--- config.mk ---
export PLATFORM = ihp-sg13g2
export DESIGN_NAME = crd_drop
export DESIGN_NICKNAME = d
export VERILOG_FILES = /design/src/rtl/sparse_tok_pkg.sv /design/src/rtl/tok_fifo2.sv /design/src/rtl/crd_drop.sv
export SDC_FILE = /design/constraint.sdc
export NUM_CORES = 1
export LEC_CHECK = 0
export BUFFER_PORTS_ARGS = -buffer_cell sg13g2_buf_2
export CAP_MARGIN = 0
export CORE_AREA = 20 20 164 167
export CTS_CLUSTER_SIZE = 4
export DETAILED_ROUTE_END_ITERATION = 8
export DIE_AREA = 0 0 184 187
export GPL_TIMING_DRIVEN = 0
export PLACE_DENSITY = 0.73
export SLEW_MARGIN = 20
export SYNTH_ARGS = -nofsm -noshare
export SYNTH_HDL_FRONTEND = slang
export SYNTH_SLANG_ARGS = --single-unit
--- constraint.sdc ---
create_clock -name clk -period 2.7 [get_ports clk]
set_input_delay 0.54 -clock clk [delete_from_list [all_inputs] [get_ports clk]]
set_output_delay 0.54 -clock clk [all_outputs]
set_load 0.03 [all_outputs]
--- src/rtl/sparse_tok_pkg.sv ---
// Shared token definitions and decode helpers for the sparse coordinate stream blocks.
package sparse_tok_pkg;

  localparam int TOK_W    = 17;
  localparam int CTRL_BIT = 16;

  typedef logic [TOK_W-1:0] tok_t;

  localparam tok_t DONE_TOKEN = 17'h10100;

  typedef enum logic [1:0] {
    GET_OUTER,
    SCAN_INNER,
    WAIT_DONE
  } crd_drop_state_t;

  function automatic logic is_ctrl(input tok_t t);
    return t[CTRL_BIT];
  endfunction

  function automatic logic is_done(input tok_t t);
    return t[CTRL_BIT] && (t[9:8] == 2'b01);
  endfunction

  function automatic logic is_stop(input tok_t t);
    return t[CTRL_BIT] && (t[9:8] == 2'b00);
  endfunction

  function automatic logic [7:0] stop_lvl(input tok_t t);
    return t[7:0];
  endfunction

endpackage

--- src/rtl/tok_fifo2.sv ---
// Two-entry valid/ready register FIFO; push and pop may coincide even when full.
module tok_fifo2 #(
  parameter int DEPTH = 2,
  parameter int W     = 17
) (
  input  logic         clk,
  input  logic         rst,
  input  logic         flush,
  input  logic         clk_en,
  input  logic         i_push,
  input  logic [W-1:0] i_data,
  output logic         o_space,
  output logic         o_valid,
  output logic [W-1:0] o_data,
  input  logic         i_ready
);

  logic [W-1:0] r_mem [2];
  logic         r_wrPtr;
  logic         r_rdPtr;
  logic [1:0]   r_count;

  logic w_full;
  logic w_pop;
  logic w_push;

  always_comb begin
    w_full  = (r_count == 2'(DEPTH));
    o_valid = (r_count != 2'd0);
    o_data  = r_mem[r_rdPtr];
    w_pop   = o_valid && i_ready;
    // A pop in the same cycle frees the slot, so a full FIFO can still accept.
    o_space = !w_full || w_pop;
    w_push  = i_push && o_space;
  end

  always_ff @(posedge clk) begin
    if (rst || flush) begin
      r_count <= 2'd0;
      r_wrPtr <= 1'b0;
      r_rdPtr <= 1'b0;
    end else if (clk_en) begin
      if (w_push) begin
        r_mem[r_wrPtr] <= i_data;
        r_wrPtr        <= ~r_wrPtr;
      end
      if (w_pop) begin
        r_rdPtr <= ~r_rdPtr;
      end
      r_count <= r_count + 2'(w_push) - 2'(w_pop);
    end
  end

endmodule

--- src/rtl/crd_drop.sv ---
// Drops outer coordinates whose inner fiber is empty; the inner stream passes through untouched.
module crd_drop #(
  parameter int TOK_W  = 17,
  parameter int FIFO_D = 2
) (
  input  logic             clk,
  input  logic             rst,
  input  logic             clk_en,
  input  logic             flush,
  input  logic             tile_en,
  input  logic [TOK_W-1:0] outer_in,
  input  logic             outer_in_valid,
  output logic             outer_in_ready,
  input  logic [TOK_W-1:0] inner_in,
  input  logic             inner_in_valid,
  output logic             inner_in_ready,
  output logic [TOK_W-1:0] outer_out,
  output logic             outer_out_valid,
  input  logic             outer_out_ready,
  output logic [TOK_W-1:0] inner_out,
  output logic             inner_out_valid,
  input  logic             inner_out_ready,
  output logic             err
);

  import sparse_tok_pkg::*;

  crd_drop_state_t r_state;
  crd_drop_state_t w_nextState;
  tok_t            r_holdCrd;
  logic            r_seen;
  logic            r_err;

  logic w_clr;
  logic w_outerSpace, w_innerSpace;
  logic w_outerRdy, w_innerRdy;
  logic w_outerFire, w_innerFire;
  logic w_pushOuter, w_pushInner;
  tok_t w_outerPushData, w_innerPushData;
  logic w_latchHold, w_setSeen, w_setErr;
  logic w_outerFifoValid, w_innerFifoValid;
  tok_t w_outerFifoData, w_innerFifoData;

  assign w_clr = rst || flush;

  // Readiness depends on the pending inner token: closing a fiber may need both FIFOs.
  always_comb begin
    w_outerRdy = 1'b0;
    w_innerRdy = 1'b0;
    unique case (r_state)
      GET_OUTER: w_outerRdy = w_outerSpace;
      SCAN_INNER: begin
        if (inner_in_valid && (is_done(inner_in) || (is_stop(inner_in) && r_seen)))
          w_innerRdy = w_outerSpace && w_innerSpace;
        else
          w_innerRdy = w_innerSpace;
      end
      WAIT_DONE: begin
        if (inner_in_valid && is_done(inner_in))
          w_innerRdy = w_outerSpace && w_innerSpace;
        else
          w_innerRdy = w_innerSpace;
      end
      default: ;
    endcase
    outer_in_ready = w_outerRdy && tile_en && !w_clr;
    inner_in_ready = w_innerRdy && tile_en && !w_clr;
    w_outerFire    = outer_in_valid && outer_in_ready && clk_en;
    w_innerFire    = inner_in_valid && inner_in_ready && clk_en;
  end

  always_comb begin
    w_nextState     = r_state;
    w_pushOuter     = 1'b0;
    w_pushInner     = 1'b0;
    w_outerPushData = outer_in;
    w_innerPushData = inner_in;
    w_latchHold     = 1'b0;
    w_setSeen       = 1'b0;
    w_setErr        = 1'b0;
    unique case (r_state)
      GET_OUTER: begin
        if (w_outerFire) begin
          if (!is_ctrl(outer_in)) begin
            w_latchHold = 1'b1;
            w_nextState = SCAN_INNER;
          end else if (is_stop(outer_in)) begin
            w_pushOuter = 1'b1;
          end else if (is_done(outer_in)) begin
            w_nextState = WAIT_DONE;
          end else begin
            w_setErr = 1'b1;
          end
        end
      end
      SCAN_INNER: begin
        if (w_innerFire) begin
          if (!is_ctrl(inner_in)) begin
            w_pushInner = 1'b1;
            w_setSeen   = 1'b1;
          end else if (is_stop(inner_in)) begin
            w_pushInner     = 1'b1;
            w_pushOuter     = r_seen;
            w_outerPushData = r_holdCrd;
            w_nextState     = GET_OUTER;
          end else if (is_done(inner_in)) begin
            w_setErr        = 1'b1;
            w_pushInner     = 1'b1;
            w_pushOuter     = 1'b1;
            w_outerPushData = DONE_TOKEN;
            w_innerPushData = DONE_TOKEN;
            w_nextState     = GET_OUTER;
          end else begin
            w_setErr = 1'b1;
          end
        end
      end
      WAIT_DONE: begin
        if (w_innerFire) begin
          if (is_done(inner_in)) begin
            w_pushInner     = 1'b1;
            w_pushOuter     = 1'b1;
            w_outerPushData = DONE_TOKEN;
            w_innerPushData = DONE_TOKEN;
            w_nextState     = GET_OUTER;
          end else if (is_ctrl(inner_in) && !is_stop(inner_in)) begin
            w_setErr = 1'b1;
          end else begin
            w_pushInner = 1'b1;
          end
        end
      end
      default: w_nextState = GET_OUTER;
    endcase
  end

  always_ff @(posedge clk) begin
    if (w_clr) begin
      r_state   <= GET_OUTER;
      r_holdCrd <= '0;
      r_seen    <= 1'b0;
      r_err     <= 1'b0;
    end else if (clk_en) begin
      r_state <= w_nextState;
      if (w_latchHold) begin
        r_holdCrd <= outer_in;
        r_seen    <= 1'b0;
      end else if (w_setSeen) begin
        r_seen <= 1'b1;
      end
      if (w_setErr) begin
        r_err <= 1'b1;
      end
    end
  end

  tok_fifo2 #(.DEPTH(FIFO_D), .W(TOK_W)) u_outerFifo (
    .clk     (clk),
    .rst     (rst),
    .flush   (flush),
    .clk_en  (clk_en),
    .i_push  (w_pushOuter),
    .i_data  (w_outerPushData),
    .o_space (w_outerSpace),
    .o_valid (w_outerFifoValid),
    .o_data  (w_outerFifoData),
    .i_ready (outer_out_ready && tile_en && !w_clr)
  );

  tok_fifo2 #(.DEPTH(FIFO_D), .W(TOK_W)) u_innerFifo (
    .clk     (clk),
    .rst     (rst),
    .flush   (flush),
    .clk_en  (clk_en),
    .i_push  (w_pushInner),
    .i_data  (w_innerPushData),
    .o_space (w_innerSpace),
    .o_valid (w_innerFifoValid),
    .o_data  (w_innerFifoData),
    .i_ready (inner_out_ready && tile_en && !w_clr)
  );

  assign outer_out       = w_outerFifoData;
  assign inner_out       = w_innerFifoData;
  assign outer_out_valid = w_outerFifoValid && tile_en && !w_clr;
  assign inner_out_valid = w_innerFifoValid && tile_en && !w_clr;
  assign err             = r_err;

endmodule

==> results.toml <==
[routing]
routed-via-count = 4128
wirelength_metal2_um = 10380
ant_nets = 0
post-route-drc-count = 0
detailedRoute.firstIterationViolations = 131
drt-wirelength-per-cell_um = 24.87
dr_wl_metal4_um = 400
routed_wire_length_on_metal3_um = 7795
detail_route.first_pass.iterations = 4
wl_um = 18580
post_drt_via_cell_ratio = 5.526

[clocking]
htreeDepth = 4
clkSinkCount = 99
path_clk_slew_ns = 0.03
cts.root.buffer_cell = "sg13g2_buf_8"
clock_tree.buffer_depth = 2
postCtsHoldBufs = 0
postCtsResizedCells = 0
tritoncts = "built"
insertion_delay_ns = 0.30
postCtsSetupBuffers = 0
tritoncts.num_buffers = 17

[sta]
period_needed_ns = 2.116
fin_skew_ns = 0.008999
drv_fanout = 1
highest_clock_rate_mhz = 472.6
finalHoldViolCount = 0
grt_setup_unrepaired = "no"
fin_setup_tns_ns = 0
report.final.slew_viol_count = 0
max_slew_margin = 0.8444
finalSetupViolations = 0
period_share = 0.7836
worst_slew_pin_slew_ns = 0.3901

[synth]
ys_seq_elements = 99
ys_seq_area_frac = 0.5333
post_synthesis_compound_gate_area_fraction = 0.1372
synth_flop_cell = "sg13g2_dfrbpq_1"
synth-simple-area-share = 0.1768
syn_avg_cell_area_um2 = 17.66
ys_warn_count = 1
synth_cells = 515
synth-xor-area-share = 0.007980
synth.cell_area_um2 = 9096
muxShareOfSynthArea = 0.07601
combinational_family_with_the_most_area_after_synthesis = "simple AND/OR/NAND/NOR gates"
synth_cell_type_count = 35

[grt]
global_route_metal2_utilization = 0.1980
globalRouteTotalUtil = 0.07490
grt.busiest_layer = "Metal2"
grt_pass1_vias = 4314
gr-usage-metal4 = 0
grt_antenna_before_repair = 0
pin_count_of_the_biggest_net_entering_global_routing = 17
globalRoutemetal3Util = 0.1127
grt_overflow = 0
grt_pass1_wl_um = 28890

[floorplan]
taps = 0
io_pins = 82
initial_core_utilization = 0.4412
num_rows = 38
die_width_um = 184
die_h_um = 187
overall_die_area_um2 = 34410
core_area_um2 = 20620

[layout]
final_design_instance_area_without_fill_um2 = 11530
core_util_final = 0.5591
finalNetCount = 779
area_delta_synth_final_pct = 26.71
antenna_cells = 0
drive_above_1_share = 0.1794

[setup_path]
start_kind = "primary input"
critPathCaptureType = "register"
worst-r2r-setup-slack_ns = 0.70
critical_path_data_arrival_time_ns = 2.27
worst-setup-path-type = "in2reg"
worst-path-max-fanout = 8
r2r_cells = 10
worst_ep_required_time_ns = 2.86

[placed_design]
gp_congestion = 0.5093
post_dp_cell_area_um2 = 10710
post-dp-hpwl_um = 14570
placement.io_buffers = 79

[status]
run_status = "finished, violations left"
failed_checks = "fanout limit"

[power_and_ir_drop]
p_leak_nw = 631.1
total_power_mw = 3.534
worst_vdd_drop_mv = 9.139
cellPowerDensity_nw_per_um2 = 306.6

[hold_path]
hold_depth = 2
timing.hold.worst.class = "reg2reg"

[flow_run]
timing.max_cap.violations = 0
critical path, cell delays in order:
cell and delay [ns]:
sg13g2_buf_2 0.06, sg13g2_nor2_2 0.15, sg13g2_nand2_1 0.18, sg13g2_nor4_1 0.36, sg13g2_and2_1 0.18, sg13g2_buf_8 0.08
sg13g2_buf_1 0.20, sg13g2_buf_8 0.14, sg13g2_buf_1 0.19, sg13g2_nand2_1 0.09, sg13g2_a21oi_1 0.09
layout by cell type (no fill, tap or decap), drive strengths merged, types with 3 or more instances in the layout:
cell    count
nand4       4
tiehi      99
nor2b       3
a22oi      17
inv        27
and3        3
a221oi      3
o21ai      72
nand2b      4
dfrbpq     99
a21o        6
a21oi      32
nor2       16
and2        4
mux2       38
xnor2       4
nor3       13
or2         7
nand3       5
nand3b      3
buf       158
nand2     119
nor4        8
cell usage after synthesis (all sizes together) (3+ instances only):
library cell	count	share of area
nand4	4	0.0048
mux2	38	0.076
buf	37	0.060
xnor2	4	0.0064
nand2	119	0.096
or2	7	0.0070
dfrbpq	99	0.53
and2	4	0.0040
nor3	13	0.015
a21oi	32	0.032
o21ai	72	0.072
a22oi	17	0.020
nor2	16	0.014
nand3	5	0.0050
nand2b	4	0.0046
a221oi	3	0.0048
nand3b	3	0.0042
nor2b	3	0.0030
and3	3	0.0042
inv	14	0.0084
a21o	6	0.0084
nor4	8	0.012
logic make-up (layout without fill, tap and decap cells):
family                    after synthesis  after routing
and+or+nand+nor                       191            191
AOI/OAI and AO/OA                     130            130
DFF                                    99             99
buffers and inverters                  51            185
muxes                                  38             38
xor gates and xnor gates                5              5
other                                   1             99
final timing paths:
path	startpoint	to
worst max register to register	r_state[0]	u_outerFifo.r_mem[1][14]
worst max-delay path	rst	r_holdCrd[5]
worst min register to register	u_outerFifo.r_mem[0][0]	u_outerFifo.r_mem[0][0]
worst min-delay path	u_outerFifo.r_mem[0][0]	u_outerFifo.r_mem[0][0]
per-stage QoR:
step                      worst slack [ns]  std cells  hold WS (ns)
final                               0.5842        747        0.2818
after detailed placement            0.3097        717        0.2749
after global placement              0.7937        692        0.2707
after floorplan                      1.001        613        0.2609
after CTS                           0.6022        747        0.2843
after global routing                0.4547        747        0.2944
power breakdown:
| group | total [mW] | internal [mW] | switching [mW] |
|---|---|---|---|
| clock | 1.35 | 0.901 | 0.451 |
| sequential | 2.03 | 2.02 | 0.00788 |
| combinational | 0.153 | 0.0573 | 0.0960 |
| total | 3.53 | 2.98 | 0.555 |
cell type report:
| class | count | area (um^2) |
|---|---|---|
| flip-flops and latches | 99 | 4850 |
| fillers | 1145 | 9090 |
| inverters | 14 | 76.20 |
| tie cells | 99 | 718.5 |
| repair buffers | 104 | 898.1 |
| clock buffers | 17 | 749.3 |
| clock inverters | 13 | 70.76 |
| plain buffers | 37 | 542.5 |
| multi-input cells | 364 | 3620 |
per-layer routing:
layer,part of all wire,vias to the layer above
Metal5,0,-
Metal4,0.022,0
Metal3,0.42,74
Metal2,0.56,1845
Metal1,-,2209
state kept, by name (all words and copies together) (netlist names), named ones only:
name and count:
err 1, r_holdCrd 17, r_seen 1, r_state 2, u_innerFifo.r_count 2, u_innerFifo.r_mem 34, u_innerFifo.r_rdPtr 1, u_innerFifo.r_wrPtr 1
u_outerFifo.r_count 2, u_outerFifo.r_mem 34, u_outerFifo.r_rdPtr 1, u_outerFifo.r_wrPtr 1
Note: power is estimated with default switching activity, not from simulation.
